File: src/rtl/imem_loader_pkg.sv
// Shared types and defaults for the instruction-memory loader.
package imem_loader_pkg;
  localparam int DEF_XLEN   = 32;
  localparam int DEF_ADDR_W = 8;

  typedef enum logic [2:0] {
    S_IDLE, S_LEN_LO, S_LEN_HI, S_DATA, S_CHECK, S_DONE, S_ERR
  } state_t;
endpackage

File: src/rtl/imem_loader_word_assembler.sv
// Packs little-endian bytes into words; emits a registered 1-cycle word_valid
// with the completed word, leaving the partial register free for the next byte.
module word_assembler
  import imem_loader_pkg::*;
#(
  parameter int XLEN = DEF_XLEN
) (
  input  logic            clk,
  input  logic            reset,
  input  logic            clear,
  input  logic            byte_valid,
  input  logic [7:0]      byte_data,
  output logic [XLEN-1:0] word,
  output logic            word_valid
);
  logic [1:0]  phase;
  logic [23:0] partial;

  always_ff @(posedge clk) begin
    if (reset) begin
      phase      <= '0;
      partial    <= '0;
      word       <= '0;
      word_valid <= 1'b0;
    end else begin
      word_valid <= 1'b0;
      if (clear) begin
        phase <= '0;
      end else if (byte_valid) begin
        case (phase)
          2'd0:    partial[7:0]   <= byte_data;
          2'd1:    partial[15:8]  <= byte_data;
          2'd2:    partial[23:16] <= byte_data;
          default: begin
            word       <= XLEN'({byte_data, partial});
            word_valid <= 1'b1;
          end
        endcase
        phase <= phase + 2'd1;
      end
    end
  end
endmodule

File: src/rtl/imem_loader.sv
// Byte-stream loader for instruction memory: length, words, XOR checksum.
// Holds the processor in reset until an image has been written and verified.
module imem_loader
  import imem_loader_pkg::*;
#(
  parameter int ADDR_W = DEF_ADDR_W,
  parameter int XLEN   = DEF_XLEN
) (
  input  logic              clk,
  input  logic              reset,
  input  logic              start,
  input  logic              in_valid,
  input  logic [7:0]        in_data,
  output logic              in_ready,
  output logic              imem_we,
  output logic [ADDR_W-1:0] imem_addr,
  output logic [XLEN-1:0]   imem_wdata,
  output logic              cpu_reset,
  output logic              busy,
  output logic              done,
  output logic              error
);
  localparam logic [16:0] MAX_WORDS = 17'(1) << ADDR_W;

  state_t      state;
  logic [15:0] len;
  logic [17:0] byte_cnt;
  logic [7:0]  csum;
  logic        xfer, start_ok, last_byte;
  logic [15:0] len_next;

  assign in_ready  = (state == S_LEN_LO) || (state == S_LEN_HI) ||
                     (state == S_DATA)   || (state == S_CHECK);
  assign xfer      = in_valid & in_ready;
  assign start_ok  = start & ((state == S_IDLE) || (state == S_DONE) || (state == S_ERR));
  assign len_next  = {in_data, len[7:0]};
  assign last_byte = (byte_cnt == ({len, 2'b00} - 18'd1));

  word_assembler #(.XLEN(XLEN)) u_asm (
    .clk        (clk),
    .reset      (reset),
    .clear      (start_ok),
    .byte_valid (xfer && (state == S_DATA)),
    .byte_data  (in_data),
    .word       (imem_wdata),
    .word_valid (imem_we)
  );

  always_ff @(posedge clk) begin
    if (reset) begin
      state     <= S_IDLE;
      len       <= '0;
      byte_cnt  <= '0;
      csum      <= '0;
      imem_addr <= '0;
      cpu_reset <= 1'b1;
      busy      <= 1'b0;
      done      <= 1'b0;
      error     <= 1'b0;
    end else begin
      // Address advances after each strobe; a full 2**ADDR_W image wraps to 0.
      if (imem_we) imem_addr <= imem_addr + 1'b1;
      case (state)
        S_IDLE, S_DONE, S_ERR: begin
          if (state == S_DONE) cpu_reset <= 1'b0;
          if (start) begin
            state     <= S_LEN_LO;
            cpu_reset <= 1'b1;
            done      <= 1'b0;
            error     <= 1'b0;
            busy      <= 1'b1;
            csum      <= '0;
            byte_cnt  <= '0;
            imem_addr <= '0;
          end
        end
        S_LEN_LO: if (xfer) begin
          len[7:0] <= in_data;
          state    <= S_LEN_HI;
        end
        S_LEN_HI: if (xfer) begin
          len[15:8] <= in_data;
          if (len_next == 16'd0) begin
            state <= S_CHECK;
          end else if ({1'b0, len_next} > MAX_WORDS) begin
            state <= S_ERR;
            busy  <= 1'b0;
            error <= 1'b1;
          end else begin
            state <= S_DATA;
          end
        end
        S_DATA: if (xfer) begin
          csum     <= csum ^ in_data;
          byte_cnt <= byte_cnt + 18'd1;
          if (last_byte) state <= S_CHECK;
        end
        S_CHECK: if (xfer) begin
          busy <= 1'b0;
          if (in_data == csum) begin
            state <= S_DONE;
            done  <= 1'b1;
          end else begin
            state <= S_ERR;
            error <= 1'b1;
          end
        end
        default: state <= S_IDLE;
      endcase
    end
  end
endmodule

File: config.mk
export PLATFORM = asap7
export DESIGN_NAME = imem_loader
export DESIGN_NICKNAME = d
export VERILOG_FILES = /design/src/rtl/imem_loader_pkg.sv /design/src/rtl/imem_loader_word_assembler.sv /design/src/rtl/imem_loader.sv
export SDC_FILE = /design/constraint.sdc
export NUM_CORES = 1
export LEC_CHECK = 0
export ABC_AREA = 1
export BUFFER_PORTS_ARGS = -buffer_cell BUFx4_ASAP7_75t_R
export CAP_MARGIN = 20
export CORE_UTILIZATION = 55
export CORNER = BC
export CTS_BUF_LIST = BUFx16f_ASAP7_75t_R
export DETAILED_ROUTE_END_ITERATION = 10
export PLACE_DENSITY = 0.72
export SLEW_MARGIN = 20
export SYNTH_ARGS = -nofsm -noshare
export SYNTH_HDL_FRONTEND = slang
export SYNTH_SLANG_ARGS = --single-unit
export TNS_END_PERCENT = 30
File: constraint.sdc
# times in ps, capacitances in fF
create_clock -name clk -period 290 [get_ports clk]
set_clock_uncertainty 15 [all_clocks]
set_input_delay 58 -clock clk [delete_from_list [all_inputs] [get_ports clk]]
set_output_delay 58 -clock clk [all_outputs]
set_load 0.5 [all_outputs]
Yosys cells after proc, flatten, opt, wreduce, memory -nomap -nowiden --
Index checks and enable logic that the tools add are counted. Widths: inputs -> output; s select.
Word-level totals: flip-flop bits (word level) 116, logic and storage cells 114
Cells by class: add/subtract/negate cells 4, order comparisons 1, eq/ne operators 20, mux-type cells 38, bitwise logic cells 6, reduce and logical (&&, ||, !) cells 29
Operators with widths (count):
- $mux 8 | 5
- $mux 18 | 2
- $pmux 18 s2 | 1
- $mux 3 | 8
- $add 18x1->18 const B | 1
- $eq 18x18->1 | 1
- $sub 18x1->18 const B | 1
- $gt 16x9->1 const B | 1
- $logic_not 16->1 | 1
- $mux 1 | 16
- $ne 2x2->1 const B | 8
- $pmux 8 s2 | 1
- $pmux 3 s5 | 1
- $reduce_and 3->1 | 5
- $reduce_and 6->1 | 2
- $eq 3x3->1 const B | 3
- $reduce_or 3->1 | 3
- $add 8x1->8 const B | 1
- $eq 8x8->1 | 1
- $xor 8x8->8 | 1
- $reduce_and 7->1 | 1
- $eq 3x2->1 const B | 2
- $pmux 1 s3 | 2
- $reduce_and 2->1 | 3
- 17 further kinds | 27

Longest topological paths before layout --
Gate-level depths: netlist (run 1).
depth in word-level cells 8, gate-level depth with buffers 14, gate-level depth less buffers 13

Modules after synthesis --
Synthesis (run 1) repeated with hierarchy kept, for this count alone.
Second synthesis, totals: cells, all modules 859, area total of the unflattened synthesis 106.798 um2
By module, submodules not included:
- imem_loader | instances 1, cells each 514, area each 58.422 um2, seq. area each 16.621 um2
- word_assembler | instances 1, cells each 345, area each 48.376 um2, seq. area each 17.204 um2

Worst setup path after synthesis (run 1) --
No wires, ideal clock.
path kind register to register, start register state[1], end register byte_cnt[15], setup time 15.2 ps, arrival time 223.2 ps, data required time 259.8 ps, setup slack 36.6 ps, stages on the path, launching flop included 14, path buffers 0, cell sequence DFFHQNx1 > INVx2 > NOR2x2 > OR2x2 > OAI21x1 > NOR2x2 > NOR2x2 > INVx5 > NAND2x2 > NOR2x2 > NAND2x2 > INVx4 > NAND2x2 > AND3x2
On the way: longest elaborated chain between the ends 7, elaborated cells on any way between the ends 17, those cells by class 8 x eq/ne; 1 x mux; 1 x bitwise; 7 x reduce/logical
Ends and longest elaborated chain:
- start, declared | line imem_loader.sv:25 | state_t state;
- start signal, assigned | line imem_loader.sv:51 | state <= S_IDLE;
- start signal, assigned | line imem_loader.sv:67 | state <= S_LEN_LO;
- start signal, assigned | line imem_loader.sv:79 | state <= S_LEN_HI;
- $eq 3x1->1 / $eq 3x2->1 (equally long branches) | line imem_loader.sv:32 | assign in_ready = (state == S_LEN_LO) || (state == S_LEN_HI) ||
- $logic_or 1x1->1 (2 in a row) | line imem_loader.sv:32
- $logic_or 1x1->1 | line imem_loader.sv:33 | (state == S_DATA) || (state == S_CHECK);
- $and 1x1->1 | line imem_loader.sv:34 | assign xfer = in_valid & in_ready;
- $ne 2x2->1 (no line)
- $reduce_and 3->1 (no line)
- end signal, assigned | line imem_loader.sv:95 | byte_cnt <= byte_cnt + 18'd1;
- end, declared | line imem_loader.sv:27 | logic [17:0] byte_cnt;
Several ways; a longest one is shown, not always the timed one. A chain may end at the register's enable or synchronous reset.

Final worst setup path (run 1) --
Ends and elaborated chain as after synthesis.

==> impl_metrics.env, run 1 <==
export IMPL_cts_buffer_depth=2
export IMPL_max_cap_violations=0
export IMPL_grt_use_total=0.08847
export IMPL_crit_chain="INVx2 > NOR2x2 > OR2x2 > OAI21x1 > NOR2x2 > NOR2x2 > INVx5 > NAND2x2 > NOR2x2 > NAND2x2 > INVx4 > NAND2x2 > AND3x2"
export IMPL_final_nets=776
export IMPL_drive_gt1_frac=0.3436
export IMPL_slew_headroom=0.4868
export IMPL_setup_worst_path_start_class="flip-flop"
export IMPL_crit_fanout=10
export IMPL_hold_viol_final=0
export IMPL_ant_nets=0
export IMPL_cts_num_sinks=116
export IMPL_clock_fmax_mhz=3608
export IMPL_cts_tree="built"
export IMPL_fill_cells=805
export IMPL_drt_total_wl_um=1456
export IMPL_status="finished, final reports clean"
export IMPL_coreArea_um2=155.6
export IMPL_hold_path_class="input pin to flip-flop"
export IMPL_fin_crit_sh=0.9557
export IMPL_start_util=0.5574
export IMPL_crit_top_cell="NOR2x2"
export IMPL_firstDrtPassIters=4
export IMPL_portBuffers=57
export IMPL_path_class="flip-flop to flip-flop"
export IMPL_gp_congestion=0.5907
export IMPL_leakage_nw=70.37
export IMPL_syn_inst=700
export IMPL_vdd_drop_max_mv=8.318
export IMPL_vias=5652
export IMPL_remaining_drc_errors=0
export IMPL_drv_slew=0
export IMPL_dr_wl_m3_um=739
export IMPL_synthArstFlopShare=0
export IMPL_yosysSeqAreaShare=0.3900
export IMPL_worstMarginPinSlew_ps=164.2
export IMPL_cp_buffers_inverters=3
export IMPL_synth_most_common_cell="INVx1"
export IMPL_rsz0062_at_grt="no"
export IMPL_drt_iter0_markers=91
export IMPL_die_width_um=14.56
export IMPL_cts_buffers_inserted=17
export IMPL_drt_wirelength_per_cell_um=1.675
export IMPL_multiInputGateArea_um2=44.38
export IMPL_fp_row_count=46
export IMPL_fin_crit_ps=277.1
export IMPL_ff_latch_area_um2=33.84
export IMPL_final_area_um2=101.5
export IMPL_cts_root_buf="BUFx16f"
export IMPL_grt_pass1_vias=5461
export IMPL_dieArea_um2=211.9
export IMPL_clkTransAtPathRegs_ps=9
export IMPL_grt_overflow=0
export IMPL_synth_area_um2=86.74
export IMPL_crit_path_end_kind="flip-flop"
export IMPL_grt_max_degree=83
export IMPL_diodes=0
export IMPL_power_density_nw_per_um2=24860
export IMPL_critical_path_top_delay_family="simple AND/OR/NAND/NOR gates"
export IMPL_vias_per_cell=6.504
export IMPL_synth_flop_cell="DFFHQNx1"
export IMPL_yosys_area_top_type="DFFHQNx1"
export IMPL_finalSetupViolations=0
export IMPL_synth_top_cells_by_area="DFFHQNx1, NAND2x1, OA211x2"
export IMPL_synth_seq_cells=116
export IMPL_die_h_um=14.56
export IMPL_synth_top_area_share=0.3900
export IMPL_required_ps=315
export IMPL_synth_cell_types=32
export IMPL_htreeDepth=4
export IMPL_syn_to_final_growth_pct=17.05
export IMPL_wl_m4_um=109
export IMPL_drt_m2_wl_um=573
export IMPL_tns_ps=0
export IMPL_postSynthAreaPerCell_um2=0.1239
export IMPL_syn_nets=712
export IMPL_maxUsedRoutingLayer="M5"
export IMPL_yosys_warnings=1
export IMPL_max_stage_delay_ps=49
export IMPL_critPathArrivalTime_ps=302
export IMPL_final_util=0.6525
export IMPL_dp_hpwl_um=1078
export IMPL_placed_area_um2=94.68
export IMPL_clk_latency_ps=54
export IMPL_synthTopCellsByCount="INVx1, NAND2x1, DFFHQNx1"
export IMPL_io_pins=58
export IMPL_cp_slowest_cell="DFFHQNx1"
export IMPL_grt_pass1_wl_um=2440
## cell families after synthesis
logic type | after synthesis | synth area share
buffers and inverters | 168 | 0.09834
XOR/XNOR | 36 | 0.06657
AO/OA/AOI/OAI | 135 | 0.1787
AND/OR/NAND/NOR | 245 | 0.2664
flip-flops | 116 | 0.3900
## layout by cell type, fill, tap and decap left out, types with 2 or more instances in the layout
| cell type | netlist | final |
|---|---|---|
| AND2x2 | 19 | 19 |
| AND3x1 | 29 | 29 |
| AND4x1 | 6 | 6 |
| AO21x1 | 18 | 18 |
| AOI211x1 | 2 | 2 |
| AOI21x1 | 10 | 10 |
| BUFx16f | 0 | 18 |
| BUFx3 | 3 | 13 |
| BUFx4 | 0 | 57 |
| BUFx6f | 1 | 4 |
| DFFHQNx1 | 116 | 115 |
| INVx1 | 134 | 135 |
| INVx2 | 2 | 6 |
| INVx3 | 0 | 5 |
| INVx4 | 2 | 2 |
| INVx5 | 1 | 5 |
| NAND2x1 | 118 | 118 |
| NAND2x2 | 3 | 3 |
| NAND3x1 | 8 | 8 |
| NOR2x1 | 40 | 40 |
| NOR2x2 | 5 | 5 |
| NOR3x1 | 7 | 7 |
| OA211x2 | 76 | 76 |
| OA21x2 | 11 | 11 |
| OAI21x1 | 9 | 9 |
| OAI22x1 | 8 | 8 |
| OR2x2 | 5 | 5 |
| OR3x1 | 3 | 3 |
| XNOR2x2 | 7 | 7 |
| XOR2x2 | 29 | 29 |
## registers in the layout, summed over array words and instances, names as in the netlist
register and flops:
u_asm.word 32, u_asm.partial 24, byte_cnt 18, len 16, csum 8, imem_addr 8
state 3, u_asm.phase 2, busy 1, cpu_reset 1, done 1, error 1
u_asm.word_valid 1
## final cells by class
class	count	area share
multi-input combinational	416	0.4372
sequential	116	0.3333
timing repair buffer	74	0.07425
inverter	139	0.06161
clock buffer	18	0.05687
tap	92	0.02643
clock inverter	14	0.01034
## power breakdown
part,internal [mW],switching [mW]
clock network,0.591,0.318
logic,0.399,0.481
registers,0.687,0.0468
total,1.68,0.846
## routing by layer
| layer | global-route usage | vias up |
|---|---|---|
| M6 | 0 | 0 |
| M7 | 0 | - |
| M1 | - | 2357 |
| M3 | 0.1827 | 211 |
| M2 | 0.1889 | 3042 |
| M5 | 0.02702 | 0 |
| M4 | 0.03042 | 42 |
## timing repair
item | 4_1_cts | 5_1_grt
endpoints found under the setup margin | 0 | 2
setup buffers | 0 | 0
hold buffers | 0 | 0
gates resized for setup | 0 | 1
endpoints found under the hold margin | 0 | 0
## metrics by stage
stage | setup slack (ps) | hold slack, ps | instances | power, mW
after CTS | 15.94 | 13.56 | 869 | 2.530
final | 12.86 | 5.659 | 869 | 2.523
after global placement | 19.62 | 19.82 | 837 | 1.620
after global routing | 0.8421 | 4.515 | 869 | 2.597
after floorplan | 36.61 | 19.20 | 700 | 1.538
after detailed placement | 13.43 | 20.30 | 837 | 1.629
## worst paths after layout
path                                      end  slack (ps)  cells past startpoint              startpoint
setup / recovery    byte_cnt[15]$_SDFFE_PP0P_          13                     13   state[1]$_SDFFE_PP0P_
hold / removal    u_asm.word_valid$_SDFF_PP0_           6                      2                   reset
setup reg to reg    byte_cnt[15]$_SDFFE_PP0P_          13                     13   state[1]$_SDFFE_PP0P_
hold reg to reg        cpu_reset$_SDFFE_PP1P_          20                      1  cpu_reset$_SDFFE_PP1P_
No activity file was read; power rests on OpenSTA's default activity.
==> run 2, diff against run 1 <==
- ABC_AREA: 1 -> not set
- CORE_ASPECT_RATIO: not set -> 0.75
- CORE_UTILIZATION: 55 -> 25
- PLACE_DENSITY: 0.72 -> 0.38
==> impl_metrics.env, run 2 <==
export IMPL_drt_iter0_markers=141
export IMPL_synth_flop_cell="DFFHQNx1"
export IMPL_syn_to_final_growth_pct=18.27
export IMPL_htreeDepth=4
export IMPL_gp_congestion=0.5358
export IMPL_required_ps=311
export IMPL_fin_crit_ps=270.6
export IMPL_cts_num_sinks=116
export IMPL_postCtsSetupRepairBufs=0
export IMPL_syn_inst=661
export IMPL_grt_pass1_vias=5504
export IMPL_cts_buffers_inserted=17
export IMPL_grt_overflow=0
export IMPL_synth_area_um2=83.94
export IMPL_portBuffers=57
export IMPL_remaining_drc_errors=0
export IMPL_path_class="flip-flop to flip-flop"
export IMPL_synthTopCellsByCount="DFFHQNx1, NAND2x1, INVx1"
export IMPL_synth_cell_types=35
export IMPL_clk_latency_ps=47
export IMPL_tns_ps=0
export IMPL_fp_row_count=58
export IMPL_vdd_drop_max_mv=7.179
export IMPL_yosysSeqAreaShare=0.4030
export IMPL_die_h_um=17.87
export IMPL_yosys_warnings=1
export IMPL_crit_path_end_kind="flip-flop"
export IMPL_syn_nets=673
export IMPL_hold_path_class="input pin to flip-flop"
export IMPL_synth_top_cells_by_area="DFFHQNx1, NAND2x1, OA211x2"
export IMPL_hold_buffers=0
export IMPL_grt_max_degree=50
export IMPL_multiInputGateArea_um2=42.08
export IMPL_post_cts_resized=0
export IMPL_ant_nets=0
export IMPL_synthArstFlopShare=0
export IMPL_hold_viol_final=0
export IMPL_coreArea_um2=330.6
export IMPL_synth_most_common_cell="DFFHQNx1"
export IMPL_ff_latch_area_um2=33.83
export IMPL_grt_use_total=0.05614
export IMPL_clkTransAtPathRegs_ps=9
export IMPL_synth_seq_cells=116
export IMPL_worstMarginPinSlew_ps=101.1
export IMPL_drv_slew=0
export IMPL_reg_top3="u_asm.word (32), u_asm.partial (24), byte_cnt (18)"
export IMPL_leakage_nw=68.33
export IMPL_setup_worst_path_start_class="flip-flop"
export IMPL_fill_cells=1478
export IMPL_clock_fmax_mhz=3695
export IMPL_dieArea_um2=413.8
export IMPL_r2r_start="byte_cnt[5]$_SDFFE_PP0P_"
export IMPL_cts_root_buf="BUFx16f"
export IMPL_final_cell_mix="DFFHQNx1, NAND2x1, INVx1, OA211x2, BUFx4"
export IMPL_cts_buffer_depth=2
export IMPL_rsz0062_at_grt="no"
export IMPL_firstDrtPassIters=3
export IMPL_grt_pass1_wl_um=2922
export IMPL_largest_reg_flops=32
export IMPL_mostFrequentLayoutCell="DFFHQNx1"
export IMPL_critPathArrivalTime_ps=291
export IMPL_die_width_um=23.16
export IMPL_io_pins=58
export IMPL_drt_total_wl_um=1872
export IMPL_max_cap_violations=0
export IMPL_dp_hpwl_um=1317
export IMPL_hold_ws_ps=20.53
export IMPL_vias=5770
export IMPL_diodes=0
export IMPL_vias_per_cell=6.812
export IMPL_cts_tree="built"
export IMPL_postSynthAreaPerCell_um2=0.1270
export IMPL_synth_top_area_share=0.4030
export IMPL_drive_gt1_frac=0.3844
export IMPL_finalSetupViolations=0
export IMPL_fin_crit_sh=0.9331
export IMPL_start_util=0.2539
export IMPL_crit_start="byte_cnt[5]$_SDFFE_PP0P_"
export IMPL_status="finished, final reports clean"
export IMPL_drt_wirelength_per_cell_um=2.210
export IMPL_min_from="reset"
export IMPL_yosys_area_top_type="DFFHQNx1"
export IMPL_power_density_nw_per_um2=24490
export IMPL_crit_fanout=4
export IMPL_slew_headroom=0.6840
export IMPL_largest_register="u_asm.word"
export IMPL_final_nets=732
run 2: layout make-up:
type | count | share of cell area
sequential | 116 | 0.3407
tap | 116 | 0.03407
clock inverter | 10 | 0.006168
inverter | 96 | 0.04230
timing repair buffer | 90 | 0.08827
clock buffer | 20 | 0.06462
multi-input combinational | 399 | 0.4239
run 2: metrics by stage:
| stage | instances | util | power (mW) | setup slack, ps | cell area (um2) |
|---|---|---|---|---|---|
| 2_1_floorplan | 661 | - | 1.381 | 17.20 | 83.94 |
| 3_3_place_gp | 817 | 0.2790 | 1.498 | 19.74 | 92.25 |
| 3_5_place_dp | 817 | 0.2790 | 1.497 | 17.41 | 92.25 |
| 4_1_cts | 847 | 0.3002 | 2.447 | 20.24 | 99.28 |
| 5_1_grt | 847 | 0.3002 | 2.506 | 13.75 | 99.28 |
| 6_report | 847 | 0.3002 | 2.431 | 19.39 | 99.28 |
run 2: routing by layer:
metal	global-route usage	routed length, um
M2	0.1442	898
M3	0.09793	816
M4	0.01793	109
M5	0.01641	48
M6	0	0
M7	0	0
run 2: report_power, final:
part | switching [mW] | total, mW | internal (mW)
sequential | 0.0427 | 0.726 | 0.684
combinational | 0.365 | 0.757 | 0.391
clock | 0.311 | 0.948 | 0.637
run 2: worst paths after layout:
| path | endpoint | slack, ps | cells past startpoint |
|---|---|---|---|
| max | state[2]$_SDFFE_PP0P_ | 19 | 7 |
| min | csum[0]$_SDFFE_PP0P_ | 21 | 2 |
| max reg2reg | state[2]$_SDFFE_PP0P_ | 19 | 7 |
| min reg2reg | cpu_reset$_SDFFE_PP1P_ | 21 | 1 |
run 2: kinds of logic after synthesis:
logic type | Yosys count | share of synthesized area
AND/OR/NAND/NOR | 232 | 0.2505
buffers and inverters | 146 | 0.09588
AO/OA/AOI/OAI | 133 | 0.1852
flip-flops | 116 | 0.4030
XOR/XNOR | 34 | 0.06549
run 2: critical path, stage by stage (launching register included):
cell and delay [ps]:
DFFHQNx1 50, XNOR2x1 26, OR5x1 34, OA211x2 26
OR5x1 32, OR5x1 36, OAI21x1 16, OA211x2 23
==> run 3, diff against run 2 <==
- RECOVER_POWER: not set -> 50
==> impl_metrics.env, run 3 (synthesis results as in run 2) <==
export IMPL_grt_overflow=0
export IMPL_die_width_um=23.16
export IMPL_fin_crit_sh=0.9403
export IMPL_max_cap_violations=0
export IMPL_tns_ps=0
export IMPL_p_sw_frac=0.2958
export IMPL_power_density_nw_per_um2=24490
export IMPL_portBuffers=57
export IMPL_r2r_start="state[2]$_SDFFE_PP0P_"
export IMPL_cts_root_buf="BUFx16f"
export IMPL_cts_buffer_depth=2
export IMPL_cp_slowest_cell="DFFHQNx1"
export IMPL_start_util=0.2539
export IMPL_crit_top_cell="NAND2x1"
export IMPL_hold_path_class="input pin to flip-flop"
export IMPL_grt_max_degree=50
export IMPL_vdd_drop_max_mv=7.179
export IMPL_largest_register="u_asm.word"
export IMPL_drt_wirelength_per_cell_um=2.210
export IMPL_dp_hpwl_um=1317
export IMPL_grt_use_total=0.05614
export IMPL_postCtsSetupRepairBufs=0
export IMPL_grt_pass1_wl_um=2922
export IMPL_clock_fmax_mhz=3667
export IMPL_hold_end="csum[0]$_SDFFE_PP0P_"
export IMPL_drive_gt1_frac=0.3844
export IMPL_io_pins=58
export IMPL_grt_use_m2=0.1442
export IMPL_drt_iter0_markers=141
export IMPL_post_cts_resized=0
export IMPL_syn_to_final_growth_pct=18.22
export IMPL_remaining_drc_errors=0
export IMPL_dr_wl_m3_um=816
export IMPL_comb_power_share=0.311
export IMPL_reg2reg_depth=7
export IMPL_cts_buffers_inserted=17
export IMPL_rrSetupSlack_ps=17
export IMPL_hold_ws_ps=20.53
export IMPL_max_stage_delay_ps=59
export IMPL_multiInputGateArea_um2=42.08
export IMPL_critical_path_top_delay_family="simple AND/OR/NAND/NOR gates"
export IMPL_fp_row_count=58
export IMPL_drt_m2_wl_um=898
export IMPL_die_h_um=17.87
export IMPL_setup_worst_path_start_class="flip-flop"
export IMPL_hold_viol_final=0
export IMPL_dieArea_um2=413.8
export IMPL_critPathArrivalTime_ps=293
export IMPL_grtUsagem3=0.09793
export IMPL_power_net_switching_mw=0.7188
export IMPL_drt_total_wl_um=1872
export IMPL_crit_chain="NAND2x1 > OR3x1 > BUFx3 > OR3x2 > BUFx2 > NAND2x1 > OA211x2"
export IMPL_gp_congestion=0.5358
export IMPL_crit_fanout=22
export IMPL_cts_tree="built"
export IMPL_path_class="flip-flop to flip-flop"
export IMPL_cts_num_sinks=116
export IMPL_slew_headroom=0.6840
export IMPL_coreArea_um2=330.6
export IMPL_clkTransAtPathRegs_ps=9
export IMPL_diodes=0
export IMPL_hold_depth=2
export IMPL_p_total_mw=2.430
export IMPL_fill_cells=1480
export IMPL_ff_latch_area_um2=33.83
export IMPL_mostFrequentLayoutCell="DFFHQNx1"
export IMPL_crit_path_end_kind="flip-flop"
export IMPL_firstDrtPassIters=3
export IMPL_final_nets=732
export IMPL_reg_top3="u_asm.word (32), u_asm.partial (24), byte_cnt (18)"
export IMPL_grt_pass1_vias=5504
export IMPL_largest_reg_flops=32
export IMPL_status="finished, final reports clean"
export IMPL_min_from="reset"
export IMPL_hold_buffers=0
export IMPL_htreeDepth=4
export IMPL_clk_latency_ps=47
export IMPL_required_ps=310
export IMPL_cp_buffers_inverters=2
export IMPL_final_util=0.3001
export IMPL_vias=5770
export IMPL_rsz0062_at_grt="no"
export IMPL_reg2reg_to="u_asm.word[18]$_SDFFE_PP0P_"
export IMPL_power_frac_clock=0.390
export IMPL_power_internal_mw=1.711
export IMPL_grt_use_m4=0.01793
export IMPL_fin_crit_ps=272.7
export IMPL_leakage_nw=68.20
export IMPL_worstMarginPinSlew_ps=101.1
export IMPL_grt_most_used_layer="M2"
export IMPL_drv_slew=0
export IMPL_vias_per_cell=6.812
export IMPL_wl_m4_um=109
export IMPL_final_cell_mix="DFFHQNx1, NAND2x1, INVx1, OA211x2, BUFx4"
export IMPL_finalSetupViolations=0
export IMPL_ant_nets=0
export IMPL_sequentialPowerShare=0.299
[run 3: worst max-delay path by stage]
stage,start,end,depth (start not counted)
floorplan,len[0]$_SDFFE_PP0P_,state[2]$_SDFFE_PP0P_,8
global placement,in_valid,u_asm.partial[2]$_SDFFE_PP0P_,9
detailed placement,in_valid,u_asm.word[18]$_SDFFE_PP0P_,8
CTS,state[2]$_SDFFE_PP0P_,byte_cnt[17]$_SDFFE_PP0P_,7
global route,state[2]$_SDFFE_PP0P_,u_asm.word[18]$_SDFFE_PP0P_,7
finish,state[2]$_SDFFE_PP0P_,u_asm.word[18]$_SDFFE_PP0P_,7
[run 3: worst reg2reg max path, stage by stage (launching register included)]
cell and delay (ps):
DFFHQNx1 59, NAND2x1 14, OR3x1 36, BUFx3 24
OR3x2 28, BUFx2 38, NAND2x1 25, OA211x2 21
[run 3: routing by layer]
metal / up-vias / share of wire
M1: 2315 / -
M2: 3188 / 0.48
M3: 215 / 0.44
M4: 52 / 0.058
M5: 0 / 0.026
M6: 0 / 0
M7: - / 0
[run 3: area by class of cell]
cell class / instances / area share
Clock inverter: 10 / 0.006171
Tap cell: 116 / 0.03409
Inverter: 96 / 0.04232
Multi-Input combinational cell: 399 / 0.4240
Timing Repair Buffer: 90 / 0.08786
Sequential cell: 116 / 0.3409
Clock buffer: 20 / 0.06465
[run 3: through the flow]
| stage | cell area (um2) | worst slack [ps] | std cells |
|---|---|---|---|
| 6_report | 99.23 | 17.31 | 847 |
| 5_1_grt | 99.23 | 8.891 | 847 |
| 4_1_cts | 99.28 | 20.24 | 847 |
| 3_5_place_dp | 92.25 | 17.41 | 817 |
| 3_3_place_gp | 92.25 | 19.74 | 817 |
| 2_1_floorplan | 83.94 | 17.20 | 661 |
[run 3: power groups by stage]
stage,clock [mW],combinational (mW),sequential (mW)
2_1_floorplan,0,0.645,0.736
3_3_place_gp,0,0.756,0.742
3_5_place_dp,0,0.755,0.741
4_1_cts,0.962,0.759,0.727
5_1_grt,0.983,0.794,0.728
6_report,0.948,0.756,0.726
